File: src/rtl/conv_run_ctrl_if.sv
// conv_run_ctrl_if -- link between the run controller and the convolution engine.
//   conv_start                 : one-cycle run start pulse (ctrl -> engine)
//   conv_kernel/_valid/_ready  : kernel element stream, valid&ready handshake
//   conv_out_valid/_elem       : result stream from the engine (no back-pressure)
//   conv_out_row_idx/_col_idx  : result position, rows 0-7, cols 0-9
//   conv_out_last              : marks the final result of a run
// master = controller side, slave = engine side.
interface conv_run_ctrl_if #(
  parameter int ACC_WIDTH = 12
);
  logic                 conv_start;
  logic [3:0]           conv_kernel;
  logic                 conv_kernel_valid;
  logic                 conv_kernel_ready;
  logic                 conv_out_valid;
  logic [ACC_WIDTH-1:0] conv_out_elem;
  logic [3:0]           conv_out_row_idx;
  logic [3:0]           conv_out_col_idx;
  logic                 conv_out_last;

  modport master (
    output conv_start, conv_kernel, conv_kernel_valid,
    input  conv_kernel_ready, conv_out_valid, conv_out_elem,
           conv_out_row_idx, conv_out_col_idx, conv_out_last
  );

  modport slave (
    input  conv_start, conv_kernel, conv_kernel_valid,
    output conv_kernel_ready, conv_out_valid, conv_out_elem,
           conv_out_row_idx, conv_out_col_idx, conv_out_last
  );
endinterface

File: src/rtl/conv_run_ctrl.sv
// conv_run_ctrl -- sequences one convolution run: feeds the 9-entry kernel to the
// engine, captures the 8x10 result stream into a buffer and reports status.
// Ports:
//   clk, rst                : clock, synchronous active-high reset
//   eng (master)            : engine link (start, kernel stream, result stream)
//   i_req_run               : start request, honoured only in IDLE/DONE/ERR
//   i_kern_wr_en/addr/data  : kernel register write, honoured only in IDLE/DONE/ERR
//   i_rd_addr / o_rd_data   : result buffer read, 1-cycle latency, 0 beyond entry 79
//   o_run_busy/done/err     : run status
//   o_result_count          : results captured in the current run
//   o_run_cycles            : cycles from start through acceptance of the last result
module conv_run_ctrl #(
  parameter int ACC_WIDTH = 12,
  parameter int TIMEOUT   = 1023
) (
  input  logic                 clk,
  input  logic                 rst,
  conv_run_ctrl_if.master      eng,
  input  logic                 i_req_run,
  input  logic                 i_kern_wr_en,
  input  logic [3:0]           i_kern_wr_addr,
  input  logic [3:0]           i_kern_wr_data,
  input  logic [6:0]           i_rd_addr,
  output logic [ACC_WIDTH-1:0] o_rd_data,
  output logic                 o_run_busy,
  output logic                 o_run_done,
  output logic                 o_run_err,
  output logic [6:0]           o_result_count,
  output logic [15:0]          o_run_cycles
);
  localparam int TO_W = $clog2(TIMEOUT + 1);

  typedef enum logic [2:0] {S_IDLE, S_START, S_FEED, S_COLLECT, S_DONE, S_ERR} state_t;

  state_t               r_state, w_next;
  logic [3:0]           r_kmem [0:8];
  logic [3:0]           r_feed_idx;
  logic [TO_W-1:0]      r_to_cnt;
  logic [ACC_WIDTH-1:0] r_buf [0:79];
  logic [ACC_WIDTH-1:0] r_rd_data;
  logic                 r_busy, r_done, r_err;
  logic [6:0]           r_result_count;
  logic [15:0]          r_run_cycles;

  logic       w_idle, w_active, w_feeding, w_xfer, w_acc, w_oob, w_wr, w_to_hit, w_go_start;
  logic [6:0] w_waddr;

  assign w_idle    = (r_state == S_IDLE) || (r_state == S_DONE) || (r_state == S_ERR);
  assign w_active  = (r_state == S_FEED) || (r_state == S_COLLECT);
  assign w_feeding = (r_state == S_FEED) && (r_feed_idx < 4'd9);
  assign w_xfer    = w_feeding && eng.conv_kernel_ready;
  assign w_acc     = (r_state == S_COLLECT) && eng.conv_out_valid;
  assign w_oob     = (eng.conv_out_row_idx > 4'd7) || (eng.conv_out_col_idx > 4'd9);
  assign w_wr      = w_acc && !w_oob;
  assign w_waddr   = 7'(eng.conv_out_row_idx) * 7'd10 + 7'(eng.conv_out_col_idx);
  assign w_go_start = w_idle && i_req_run;
  // The idle counter would reach TIMEOUT on this edge with no progress event.
  assign w_to_hit  = w_active && !w_xfer && !w_acc && (r_to_cnt == TO_W'(TIMEOUT - 1));

  assign eng.conv_start        = (r_state == S_START);
  assign eng.conv_kernel_valid = w_feeding;
  assign eng.conv_kernel       = w_feeding ? r_kmem[r_feed_idx] : 4'd0;

  assign o_rd_data      = r_rd_data;
  assign o_run_busy     = r_busy;
  assign o_run_done     = r_done;
  assign o_run_err      = r_err;
  assign o_result_count = r_result_count;
  assign o_run_cycles   = r_run_cycles;

  always_ff @(posedge clk) begin
    if (rst) r_state <= S_IDLE;
    else     r_state <= w_next;
  end

  always_comb begin
    w_next = r_state;
    case (r_state)
      S_IDLE, S_DONE, S_ERR: if (i_req_run) w_next = S_START;
      S_START:               w_next = S_FEED;
      S_FEED: begin
        if (w_to_hit)                             w_next = S_ERR;
        else if (w_xfer && r_feed_idx == 4'd8)    w_next = S_COLLECT;
      end
      S_COLLECT: begin
        if (w_acc) begin
          if (w_oob)                   w_next = S_ERR;
          else if (eng.conv_out_last)  w_next = (r_result_count == 7'd79) ? S_DONE : S_ERR;
        end else if (w_to_hit) begin
          w_next = S_ERR;
        end
      end
      default:               w_next = S_IDLE;
    endcase
  end

  always_ff @(posedge clk) begin
    if (rst) begin
      for (int i = 0; i < 9; i++) r_kmem[i] <= '0;
      r_feed_idx     <= '0;
      r_to_cnt       <= '0;
      r_rd_data      <= '0;
      r_busy         <= 1'b0;
      r_done         <= 1'b0;
      r_err          <= 1'b0;
      r_result_count <= '0;
      r_run_cycles   <= '0;
    end else begin
      // Kernel write lands on the same edge that accepts req_run, so it is fed in that run.
      if (w_idle && i_kern_wr_en && (i_kern_wr_addr <= 4'd8))
        r_kmem[i_kern_wr_addr] <= i_kern_wr_data;

      r_rd_data <= (i_rd_addr < 7'd80) ? r_buf[i_rd_addr] : '0;

      if (r_state == S_START) r_feed_idx <= '0;
      else if (w_xfer)        r_feed_idx <= r_feed_idx + 4'd1;

      if ((r_state == S_START) || w_xfer || w_acc) r_to_cnt <= '0;
      else if (w_active)                           r_to_cnt <= r_to_cnt + TO_W'(1);

      // FEED/COLLECT span exactly the cycle after START through the last-result cycle.
      if (w_go_start)                              r_run_cycles <= '0;
      else if (w_active && r_run_cycles != 16'hFFFF) r_run_cycles <= r_run_cycles + 16'd1;

      if (w_go_start) begin
        r_result_count <= '0;
        r_busy         <= 1'b1;
        r_done         <= 1'b0;
        r_err          <= 1'b0;
      end else begin
        if (w_wr) r_result_count <= r_result_count + 7'd1;
        if ((r_state == S_COLLECT) && (w_next == S_DONE)) begin
          r_busy <= 1'b0;
          r_done <= 1'b1;
        end
        if ((r_state != S_ERR) && (w_next == S_ERR)) begin
          r_busy <= 1'b0;
          r_err  <= 1'b1;
        end
      end
    end
  end

  // Result storage keeps its contents across reset.
  always_ff @(posedge clk) begin
    if (!rst && w_wr) r_buf[w_waddr] <= eng.conv_out_elem;
  end
endmodule

File: src/flat_wrapper.sv
// flat-port wrapper written by rule: the top's interface ports become plain ports
module conv_run_ctrl_flat 
#(
  parameter int ACC_WIDTH = 12,
  parameter int TIMEOUT   = 1023
)
  (clk, rst, i_req_run, i_kern_wr_en, i_kern_wr_addr, i_kern_wr_data, i_rd_addr, o_rd_data, o_run_busy, o_run_done, o_run_err, o_result_count, o_run_cycles, eng_conv_start, eng_conv_kernel, eng_conv_kernel_valid, eng_conv_kernel_ready, eng_conv_out_valid, eng_conv_out_elem, eng_conv_out_row_idx, eng_conv_out_col_idx, eng_conv_out_last);
  conv_run_ctrl_if #(.ACC_WIDTH(ACC_WIDTH)) eng_i ();
  input  logic clk;
  input  logic rst;
  input  logic i_req_run;
  input  logic i_kern_wr_en;
  input  logic [3:0] i_kern_wr_addr;
  input  logic [3:0] i_kern_wr_data;
  input  logic [6:0] i_rd_addr;
  output logic [ACC_WIDTH-1:0] o_rd_data;
  output logic o_run_busy;
  output logic o_run_done;
  output logic o_run_err;
  output logic [6:0] o_result_count;
  output logic [15:0] o_run_cycles;
  output wire logic [$bits(eng_i.conv_start)-1:0] eng_conv_start;
  output wire logic [$bits(eng_i.conv_kernel)-1:0] eng_conv_kernel;
  output wire logic [$bits(eng_i.conv_kernel_valid)-1:0] eng_conv_kernel_valid;
  input wire logic [$bits(eng_i.conv_kernel_ready)-1:0] eng_conv_kernel_ready;
  input wire logic [$bits(eng_i.conv_out_valid)-1:0] eng_conv_out_valid;
  input wire logic [$bits(eng_i.conv_out_elem)-1:0] eng_conv_out_elem;
  input wire logic [$bits(eng_i.conv_out_row_idx)-1:0] eng_conv_out_row_idx;
  input wire logic [$bits(eng_i.conv_out_col_idx)-1:0] eng_conv_out_col_idx;
  input wire logic [$bits(eng_i.conv_out_last)-1:0] eng_conv_out_last;
  assign eng_conv_start = eng_i.conv_start;
  assign eng_conv_kernel = eng_i.conv_kernel;
  assign eng_conv_kernel_valid = eng_i.conv_kernel_valid;
  assign eng_i.conv_kernel_ready = eng_conv_kernel_ready;
  assign eng_i.conv_out_valid = eng_conv_out_valid;
  assign eng_i.conv_out_elem = eng_conv_out_elem;
  assign eng_i.conv_out_row_idx = eng_conv_out_row_idx;
  assign eng_i.conv_out_col_idx = eng_conv_out_col_idx;
  assign eng_i.conv_out_last = eng_conv_out_last;
  conv_run_ctrl #(.ACC_WIDTH(ACC_WIDTH), .TIMEOUT(TIMEOUT)) u_core (.clk(clk), .rst(rst), .eng(eng_i), .i_req_run(i_req_run), .i_kern_wr_en(i_kern_wr_en), .i_kern_wr_addr(i_kern_wr_addr), .i_kern_wr_data(i_kern_wr_data), .i_rd_addr(i_rd_addr), .o_rd_data(o_rd_data), .o_run_busy(o_run_busy), .o_run_done(o_run_done), .o_run_err(o_run_err), .o_result_count(o_result_count), .o_run_cycles(o_run_cycles));
endmodule
File: config.mk
export PLATFORM = asap7
export DESIGN_NAME = conv_run_ctrl_flat
export DESIGN_NICKNAME = d
export VERILOG_FILES = /design/src/rtl/conv_run_ctrl_if.sv /design/src/rtl/conv_run_ctrl.sv /design/src/flat_wrapper.sv
export SDC_FILE = /design/constraint.sdc
export NUM_CORES = 1
export LEC_CHECK = 0
export CAP_MARGIN = 20
export CORE_MARGIN = 0.5
export CORE_UTILIZATION = 29
export CORNER = TC
export DETAILED_ROUTE_END_ITERATION = 16
export DONT_BUFFER_PORTS = 1
export GPL_TIMING_DRIVEN = 0
export HOLD_SLACK_MARGIN = 3.0
export PLACE_DENSITY = 0.46
export SETUP_SLACK_MARGIN = 20.0
export SLEW_MARGIN = 20
export SYNTH_ARGS = -nofsm -noshare
export SYNTH_HDL_FRONTEND = slang
export SYNTH_SLANG_ARGS = --single-unit
File: constraint.sdc
# times in ps, capacitances in fF
create_clock -name clk -period 1470 [get_ports clk]
set_input_delay 220.5 -clock clk [delete_from_list [all_inputs] [get_ports clk]]
set_output_delay 220.5 -clock clk [all_outputs]
set_load 5 [all_outputs]
==> out/qor.yml, run 1 <==
timing:
  relSlewSlack: 0.546
  hold_violations: 0
  setup-violations-final: 0
  final_max_slew_viol_count: 0
  finClkSkew_ps: 13.3
  max_clock_freq_mhz: 1600
  setup_ws_ps: 844
  rsz0062_at_grt: "false"
  fin_crit_ps: 626
  tightest_slew_ps: 145
  post-route-period-util: 0.426
  tns_ps: 0
clock_network:
  holdBufCountCts: 0
  root_buffer: "BUFx16f"
  cts_tree: "built"
  cts_num_sinks: 1055
  cts_setup_buffers: 0
  insertion_delay_ps: 105
  htree_levels: 2
  clockBufferDepth: 3
  cts_resized: 0
  cts_made_buffers: 61
  clk_pin_slew_ps: 16
final_layout:
  nets: 5712
  diodes: 0
  stdcell_count: 6180
  syn2layout_area_growth_pct: 6.56
  layout-drive-gt1-share: 0.346
floorplanning:
  io-pin-count: 86
  fp.dieArea_sq_mm: 0.00260
  die_y_um: 51.0
  fp-row-count: 185
  dieWidth_um: 51.0
  core_area_sq_mm: 0.00250
  start_util: 0.291
grt:
  overflow: 0
  grt_usage: 0.107
  grt_pass1_wl_mm: 32.3
  grt_max_degree: 23
  grt_pass1_vias: 43200
placement:
  dp.cells: 6068
  gp_congestion: 0.595
  hpwlAfterDp_mm: 17.6
  port-buffer-count: 0
  pre_cts_ws_ps: 754
routing:
  ant_nets: 0
  m3_length_mm: 11.7
  wl_m4_mm: 1.60
  vias: 51600
  drt_first_pass_iters: 4
  vias_per_cell: 8.35
  routed_wl_mm: 24.1
  drtIter0Drc: 929
  wl_per_cell_um: 3.91
  m2_length_mm: 10.3
  drc: 0
worst_setup_path:
  crit_required_ps: 1552
  timing.critical_path.from: "eng_conv_out_row_idx[0]"
  regToRegStartpoint: "u_core.r_state[1]"
  crit_type: "in2reg"
  cp.arrival_ps: 708
  cp_max_fo: 10
  crit_path_end_kind: "register"
  critPathLaunchType: "primary input"
pwr:
  p_leak_nw: 817
  irDropWorstVdd_uv: 1360
  finalPower_mw: 1.80
  pwr_density_cell_mw_per_mm2: 2340
synth:
  synth_cells: 5605
  netlist_area_sq_um: 725
  synthArstFlopShare: 0
  yosysSeqAreaShare: 0.424
  synth_seq_cells: 1055
  postSynthAreaPerCell_sq_um: 0.129
  synth_ff_type: "DFFHQNx1"
  synth.distinct_cells: 36
  syn-num-nets: 5649
  yosys_warnings: 2
run_status:
  status: "finished clean"
job:
  max_cap_viol_count: 0
min_path:
  hp-class: "reg2reg"
  min_from: "u_core.o_run_err"
[stage by stage]
step	area, sq um	utilization	hold WS [ps]
2_1_floorplan	725	-	51.4
3_3_place_gp	738	0.296	53.9
3_5_place_dp	738	0.296	54.1
4_1_cts	772	0.310	54.9
5_1_grt	772	0.310	55.3
6_report	772	0.310	54.4
[flip-flops by register name, summed over array words and instances (netlist names), named ones only]
signal / cells
u_core.r_state: 3
u_core.r_feed_idx: 4
u_core.o_run_cycles: 16
u_core.o_run_done: 1
u_core.r_kmem: 36
u_core.r_buf: 960
u_core.o_result_count: 7
u_core.o_run_err: 1
u_core.o_rd_data: 12
u_core.r_to_cnt: 10
u_core.o_run_busy: 1
[worst max-delay path: stages]
cell and delay, ps:
BUFx2 29, AND2x2 34, FAx1 21, INVx1 19
FAx1 114, INVx1 48, AND3x1 38, NAND2x1 41
NOR2x1 56, BUFx2 47, AO21x1 25
[cells by family (layout without fill, tap and decap cells)]
family,count (synthesis),in the layout,share of synthesized area
AND/OR/NAND/NOR,1947,1947,0.238
AO/OA/AOI/OAI,1746,1746,0.246
flip-flops,1055,1055,0.424
buffers and inverters,837,949,0.0864
XOR/XNOR,18,18,0.00398
adder cells (fa/ha/maj),2,2,0.000563
[synthesized netlist by cell type (24+ instances only)]
cell / n / area share
AND2x2: 238 / 0.029
AND3x1: 67 / 0.0081
AO21x1: 650 / 0.078
AO222x2: 24 / 0.0058
AO22x1: 40 / 0.0072
BUFx2: 347 / 0.035
BUFx3: 75 / 0.0091
BUFx6f: 85 / 0.017
DFFHQNx1: 1055 / 0.42
INVx1: 299 / 0.018
NAND2x1: 919 / 0.11
NOR2x1: 415 / 0.050
OA211x2: 271 / 0.044
OA21x2: 659 / 0.093
OAI21x1: 54 / 0.0087
OR2x2: 100 / 0.012
OR3x1: 114 / 0.014
OR4x1: 49 / 0.0069
[power by group]
part / switching [mW] / total (mW) / leakage [nW] / internal (mW)
combinational: 0.0870 / 0.128 / 540 / 0.0409
clock: 0.327 / 0.820 / 53.4 / 0.493
sequential: 0.00235 / 0.855 / 224 / 0.853
total: 0.416 / 1.80 / 817 / 1.39
[layer usage]
layer | track usage | vias up | share of wire
M1 | - | 18700 | -
M2 | 0.261 | 30200 | 0.42
M3 | 0.220 | 2461 | 0.48
M4 | 0.0202 | 236 | 0.066
M5 | 0.0191 | 2 | 0.025
M6 | 0 | 0 | 0.000083
M7 | 0 | - | 0
[placed cells by master, fill, tap and decap left out, types with 8 or more instances in the layout]
cell type,synthesis,final
BUFx4f,17,26
BUFx6f,85,85
NOR2x1,415,415
BUFx24,0,61
OAI21x1,54,54
NOR3x1,15,15
BUFx2,347,356
AND3x1,67,67
NAND2x1,919,919
AO221x1,14,14
INVx1,299,299
AO21x1,650,650
AOI21x1,8,8
BUFx10,0,12
OR4x1,49,49
BUFx12f,12,12
OA21x2,659,659
XNOR2x2,12,12
OA211x2,271,271
AO33x2,18,18
INVx3,0,11
AND4x1,16,16
BUFx3,75,75
OR2x2,100,100
AND2x2,238,238
DFFHQNx1,1055,1055
AO222x2,24,24
AO22x1,40,40
OR5x1,12,12
OR3x1,114,114
[final timing paths]
check	end	slack (ps)	depth (start not counted)
worst max register to register	u_core.r_buf[76][7]	1006	10
worst max-delay path	u_core.r_buf[59][9]	844	11
worst min-delay path	u_core.o_run_err	54	1
worst min register to register	u_core.o_run_err	54	1
[layout make-up]
type / count / area (sq um)
Sequential cell: 1055 / 308
Inverter: 301 / 13.2
Tap cell: 463 / 13.5
Clock inverter: 16 / 1.60
Fill cell: 11400 / 1720
Clock buffer: 96 / 32.4
Multi-Input combinational cell: 3713 / 355
Buffer: 536 / 49.4
Note: power is estimated with default switching activity, not from simulation.
==> inputs of run 2 (changes only) <==
- ABC_AREA: default -> 1
- PLACE_DENSITY: 0.46 -> 0.47
- clock period: 1470 -> 550 ps (I/O delays scaled with it)
==> run 2 against run 1 <==
Sequential power rose to 2.7 times the previous value. Synthesized cell count up 36%. Worst setup slack got worse by 800 ps. Area after synthesis grew 26%. Routed wire length grew 33%. Combinational power grew to 6.1 times the previous value. Utilization barely moved. Register-to-register slack got worse by 960 ps. Flip-flop and latch count did not move. Die area increased by 25%.
==> out/qor.yml, run 2 <==
run_status:
  status: "finished clean"  # unchanged
synth:
  synthTopCellsByCount: "NOR2x1, AOI21x1, INVx1"  # was DFFHQNx1, NAND2x1, OA21x2
  synth_cells: 7644  # was 5605
  synthArstFlopShare: 0  # unchanged
  synth_most_common_cell: "NOR2x1"  # was DFFHQNx1
  yosys.area.top_type: "DFFHQNx1"  # unchanged
  netlist_area_sq_um: 912  # was 725 sq um
  synth_seq_cells: 1055  # unchanged
  syn-num-nets: 7688  # was 5649
  postSynthAreaPerCell_sq_um: 0.119  # was 0.129 sq um
  synth.distinct_cells: 40  # was 36
  synth_ff_type: "DFFHQNx1"  # unchanged
  yosys-top-cells-area: "DFFHQNx1, NOR2x1, AOI21x1, AO21x1, INVx1"  # was DFFHQNx1, NAND2x1, OA21x2, AO21x1, NOR2x1
  yosys_warnings: 2  # unchanged
  synth_top_area_frac: 0.337  # was 0.424
  yosysSeqAreaShare: 0.337  # was 0.424
clock_network:
  clockBufferDepth: 3  # unchanged
  cts_tree: "built"  # unchanged
  clk_pin_slew_ps: 16  # about the same
  cts_resized: 0  # unchanged
  insertion_delay_ps: 110  # was 105 ps
  cts_made_buffers: 67  # was 61
  htree_levels: 3  # was 2
  cts_num_sinks: 1055  # unchanged
  root_buffer: "BUFx16f"  # unchanged
placement:
  dpl_cell_area_sq_um: 930  # was 738 sq um
  gp_congestion: 0.612  # was 0.595
  port-buffer-count: 0  # unchanged
  hpwlAfterDp_mm: 23.4  # was 17.6 mm
grt:
  overflow: 0  # unchanged
  grt_max_degree: 22  # was 23
  grt_pass1_vias: 56400  # was 43200
  grt_usage: 0.115  # was 0.107
  grt_pass1_wl_mm: 42.8  # was 32.3 mm
worst_setup_path:
  cp.arrival_ps: 590  # was 708 ps
  cp_max_fo: 10  # unchanged
  crit_type: "reg2reg"  # was in2reg
  path_cells: "INVx3, NAND2x1, OR3x1, NOR2x1, BUFx3, AND4x1, BUFx6f, BUFx3, BUFx5, AOI21x1, NOR2x1"  # was BUFx2, AND2x2, FAx1, INVx1, FAx1, INVx1, AND3x1, NAND2x1, NOR2x1, BUFx2, AO21x1
  cp_slowest_stage_delay_ps: 63  # was 114 ps
  crit_path_end_kind: "register"  # unchanged
  crit_required_ps: 637  # was 1552 ps
  crit_slowest_cell: "OR3x1"  # was FAx1
  critPathLaunchType: "register"  # was primary input
timing:
  rsz0062_at_grt: "false"  # unchanged
  fin_crit_ps: 503
  relSlewSlack: 0.509  # was 0.546
  tns_ps: 0  # unchanged
  tightest_slew_ps: 157  # was 145 ps
  finClkSkew_ps: 13.8  # was 13.3 ps
  final_max_slew_viol_count: 0  # unchanged
  post-route-period-util: 0.914
  setup-violations-final: 0  # unchanged
  hold_violations: 0  # unchanged
  max_clock_freq_mhz: 1990
pwr:
  p_leak_nw: 905  # was 817 nW
  irDropWorstVdd_uv: 4450  # was 1360 uV
  pwr_density_cell_mw_per_mm2: 5700  # was 2340 mW/mm^2
routing:
  drtIter0Drc: 897  # was 929
  vias_per_cell: 7.85  # was 8.35
  ant_nets: 0  # unchanged
  wl_per_cell_um: 3.83  # was 3.91 um
  routed_wl_mm: 32.2  # was 24.1 mm
  drc: 0  # unchanged
  vias: 66000  # was 51600
  drt_first_pass_iters: 4  # unchanged
final_layout:
  final_cell_area_sq_um: 970  # was 772 sq um
  top_register: "u_core.r_buf"  # unchanged
  syn2layout_area_growth_pct: 6.38  # was 6.56%
  fillCellCount: 14800  # was 11400
  mostFrequentLayoutCells: "NOR2x1, AOI21x1, INVx1"  # was DFFHQNx1, NAND2x1, OA21x2
  diodes: 0  # unchanged
  nets: 7771  # was 5712
  largest_reg_flops: 960  # unchanged
  multi_input_area_sq_um: 494  # was 355 sq um
  seq_area_sq_um: 308  # unchanged
  layout-drive-gt1-share: 0.147  # was 0.346
  final_common_cell: "NOR2x1"  # was DFFHQNx1
floorplanning:
  fp.dieArea_sq_mm: 0.00326  # was 0.00260 sq mm
  dieWidth_um: 57.1  # was 51.0 um
  die_y_um: 57.1  # was 51.0 um
  fp-row-count: 207  # was 185
  start_util: 0.291  # about the same
  io-pin-count: 86  # unchanged
  core_area_sq_mm: 0.00313  # was 0.00250 sq mm
min_path:
  hp-class: "in2reg"  # was reg2reg
job:
  max_cap_viol_count: 0  # unchanged
-- run 2: changes by cell type after synthesis, moves of 111 or more --
cell     delta
OA211x2   -262
AO21x1    +234
NAND2x1   -781
INVx1     +766
OAI21x1   +111
AOI21x1  +1188
AND2x2    -196
OA21x2    -540
NOR2x1   +1560
-- run 2: cell type report --
class / instances / area share
flip-flops and latches: 1055 / 0.317
inverters: 1071 / 0.0485
clock inverters: 10 / 0.00194
repair buffers: 14 / 0.00105
clock buffers: 109 / 0.0383
well taps: 623 / 0.0187
multi-input cells: 4860 / 0.509
plain buffers: 658 / 0.0649
-- run 2: worst paths after layout --
kind                                     startpoint             endpoint  slack, ps  cells after the start
worst max-delay path              u_core.r_state[1]  u_core.r_buf[49][7]         47                     11
worst min-delay path              i_kern_wr_data[2]  u_core.r_kmem[8][2]         25                      2
worst max register to register    u_core.r_state[1]  u_core.r_buf[49][7]         47                     11
worst min register to register  u_core.r_kmem[7][2]  u_core.r_kmem[7][2]         51                      1
-- run 2: per-stage QoR --
stage | total power [mW] | worst slack (ps) | hold WS [ps] | util | instances
after global routing | 5.62 | 32.7 | 17.6 | 0.310 | 8400
after CTS | 5.53 | 50.8 | 3.17 | 0.310 | 8400
after global placement | 3.15 | 24.6 | 50.9 | 0.297 | 8267
after detailed placement | 3.15 | 21.4 | 51.3 | 0.297 | 8267
final | 5.53 | 47.1 | 24.9 | 0.310 | 8400
after floorplan | 2.97 | 101 | 49.6 | - | 7644
-- run 2: logic make-up (layout without fill, tap and decap cells) --
kind of cell	Yosys count	after routing	share of synthesized area
buf+inv	1729	1862	0.121
xor+xnor	17	17	0.00302
compound gates	2395	2395	0.277
flops	1055	1055	0.337
simple gates	2446	2446	0.261
fa+ha+maj	2	2	0.000448
-- run 2: where the power goes --
group,switching (mW),internal (mW)
Sequential,0.00710,2.30
Combinational,0.556,0.222
Clock,0.927,1.51
Total,1.49,4.03
-- run 2: critical path, delay by kind of cell (launching register included) --
family	cells	cell delay (ps)
buffers and inverters	5	188
AO/OA/AOI/OAI	1	20
AND/OR/NAND/NOR	5	188
flip-flops	1	61
-- run 2: layer usage --
layer / global-route usage / wire [um] / vias up
M7: 0 / 0 / -
M6: 0 / 1 / 2
M5: 0.0200 / 812 / 4
M4: 0.0321 / 2640 / 316
M3: 0.229 / 15100 / 3424
M2: 0.278 / 13600 / 38200
M1: - / - / 24000
-- run 2: what timing repair did --
action                                 CTS  global route
setup buffers                            0             0
endpoints found under the hold margin   25             0
hold buffers                            14             0
==> inputs of run 3 (changes only) <==
- CELL_PAD_IN_SITES_DETAIL_PLACEMENT: default -> 0
- CELL_PAD_IN_SITES_GLOBAL_PLACEMENT: default -> 1
- PLACE_DENSITY: 0.47 -> 0.56
==> run 3 against run 2 <==
Fmax increased by 3.4%. Non-clock buffer count up 3. Critical path type unchanged. Worst setup slack better by 16 ps.
==> out/qor.yml, run 3 (same netlist as run 2, synthesis figures left out) <==
routing:
  drc: 0  # unchanged
  ant_nets: 0  # unchanged
  routed_wl_mm: 32.7  # was 32.2 mm
  wl_per_cell_um: 3.90  # was 3.83 um
  vias_per_cell: 7.83  # was 7.85
  drtIter0Drc: 861  # was 897
  drt_first_pass_iters: 5  # was 4
  vias: 65800  # was 66000
pwr:
  irDropWorstVdd_uv: 3600  # was 4450 uV
  pwr_density_cell_mw_per_mm2: 5680  # was 5700 mW/mm^2
  p_leak_nw: 904  # was 905 nW
timing:
  setup-violations-final: 0  # unchanged
  fin_crit_ps: 487  # was 503 ps
  tightest_slew_ps: 165  # was 157 ps
  rsz0062_at_grt: "false"  # unchanged
  max_clock_freq_mhz: 2060  # was 1990 MHz
  post-route-period-util: 0.885  # was 0.914
  finClkSkew_ps: 16.1  # was 13.8 ps
  tns_ps: 0  # unchanged
  relSlewSlack: 0.484  # was 0.509
  final_max_slew_viol_count: 0  # unchanged
  hold_violations: 0  # unchanged
final_layout:
  largest_reg_flops: 960  # unchanged
  syn2layout_area_growth_pct: 6.43  # was 6.38%
  stdcell_count: 8404  # was 8400
  diodes: 0  # unchanged
  mostFrequentLayoutCells: "NOR2x1, AOI21x1, INVx1"  # unchanged
  final_common_cell: "NOR2x1"  # unchanged
  nets: 7775  # was 7771
  top_register: "u_core.r_buf"  # unchanged
  layout-drive-gt1-share: 0.147  # about the same
worst_setup_path:
  cp.arrival_ps: 576  # was 590 ps
  rrSetupSlack_ps: 63  # was 47 ps
  crit_required_ps: 640  # was 637 ps
  critPathLaunchType: "register"  # unchanged
  path_cells: "INVx3, NAND2x1, OR3x1, NOR2x1, BUFx3, AND4x1, BUFx6f, BUFx3, BUFx5, AOI21x1, NOR2x1"  # unchanged
  cp_slowest_stage_delay_ps: 60  # was 63 ps
  crit_path_end_kind: "register"  # unchanged
  crit_type: "reg2reg"  # unchanged
  crit_slowest_cell: "OR3x1"  # unchanged
  path_buf_inv: 5  # unchanged
  cp_max_fo: 10  # unchanged
  critical_path.top_delay_family: "buffers and inverters"  # was simple AND/OR/NAND/NOR gates
run_status:
  status: "finished clean"  # unchanged
clock_network:
  cts_tree: "built"  # unchanged
  cts_num_sinks: 1055  # unchanged
  cts_setup_buffers: 0  # unchanged
  insertion_delay_ps: 110  # about the same
  cts_resized: 0  # unchanged
  root_buffer: "BUFx16f"  # unchanged
  clk_pin_slew_ps: 16  # about the same
  clockBufferDepth: 3  # unchanged
  holdBufCountCts: 17  # was 14
  htree_levels: 3  # unchanged
  cts_made_buffers: 68  # was 67
placement:
  port-buffer-count: 0  # unchanged
  gp_congestion: 0.597  # was 0.612
  dp.cells: 8267  # unchanged
  hpwlAfterDp_mm: 23.9  # was 23.4 mm
floorplanning:
  fp.dieArea_sq_mm: 0.00326  # unchanged
  start_util: 0.291  # unchanged
  core_area_sq_mm: 0.00313  # unchanged
  fp-row-count: 207  # unchanged
  dieWidth_um: 57.1  # unchanged
  die_y_um: 57.1  # unchanged
  io-pin-count: 86  # unchanged
job:
  max_cap_viol_count: 0  # unchanged
grt:
  grt_usage: 0.117  # was 0.115
  grt_pass1_wl_mm: 43.5  # was 42.8 mm
  grt_pass1_vias: 56200  # was 56400
  overflow: 0  # unchanged
  grt_max_degree: 23  # was 22
min_path:
  hp-class: "in2reg"  # unchanged
[run 3: final cells by class]
cell class	count	area [sq um]
multi-input cells	4860	494
clock buffers	107	36.1
inverters	1071	47.0
repair buffers	17	1.24
flip-flops and latches	1055	308
plain buffers	658	63.0
fillers	15000	2160
clock inverters	13	3.12
well taps	623	18.2
[run 3: final timing paths]
kind | from | to | cells past startpoint
setup / recovery | u_core.r_state[1] | u_core.r_buf[49][10] | 11
hold / removal | eng_conv_kernel_ready | u_core.r_feed_idx[1] | 3
setup reg to reg | u_core.r_state[1] | u_core.r_buf[49][10] | 11
hold reg to reg | u_core.r_kmem[7][2] | u_core.r_kmem[7][2] | 1
[run 3: report_power, final]
| group | switching, mW | internal, mW |
|---|---|---|
| Sequential | 0.00696 | 2.30 |
| Clock | 0.946 | 1.48 |
| Combinational | 0.558 | 0.222 |
| Total | 1.51 | 4.00 |
[run 3: layer usage]
metal	routed length, um	track usage	share of wire	vias to the layer above
M1	-	-	-	24000
M5	587	0.0149	0.018	2
M7	0	0	0	-
M6	0	0	0	0
M4	2530	0.0317	0.077	237
M2	13900	0.283	0.42	38300
M3	15800	0.239	0.48	3260
[run 3: per-stage QoR]
step / setup slack (ps) / power (mW) / utilization / hold WS, ps / area [sq um]
after global routing: 34.5 / 5.61 / 0.310 / 16.2 / 970
after global placement: 38.4 / 3.15 / 0.297 / 51.1 / 930
final: 63.4 / 5.51 / 0.310 / 27.4 / 970
after floorplan: 101 / 2.97 / - / 49.6 / 912
after detailed placement: 34.0 / 3.16 / 0.297 / 51.7 / 930
after CTS: 38.7 / 5.52 / 0.310 / 3.96 / 970
[run 3: worst reg2reg max path: cells and delay by family (launching register included)]
family                 cells  stage delay, ps
flip-flops                 1              60
AO/OA/AOI/OAI              1              35
AND/OR/NAND/NOR            5             183
buffers and inverters      5             189
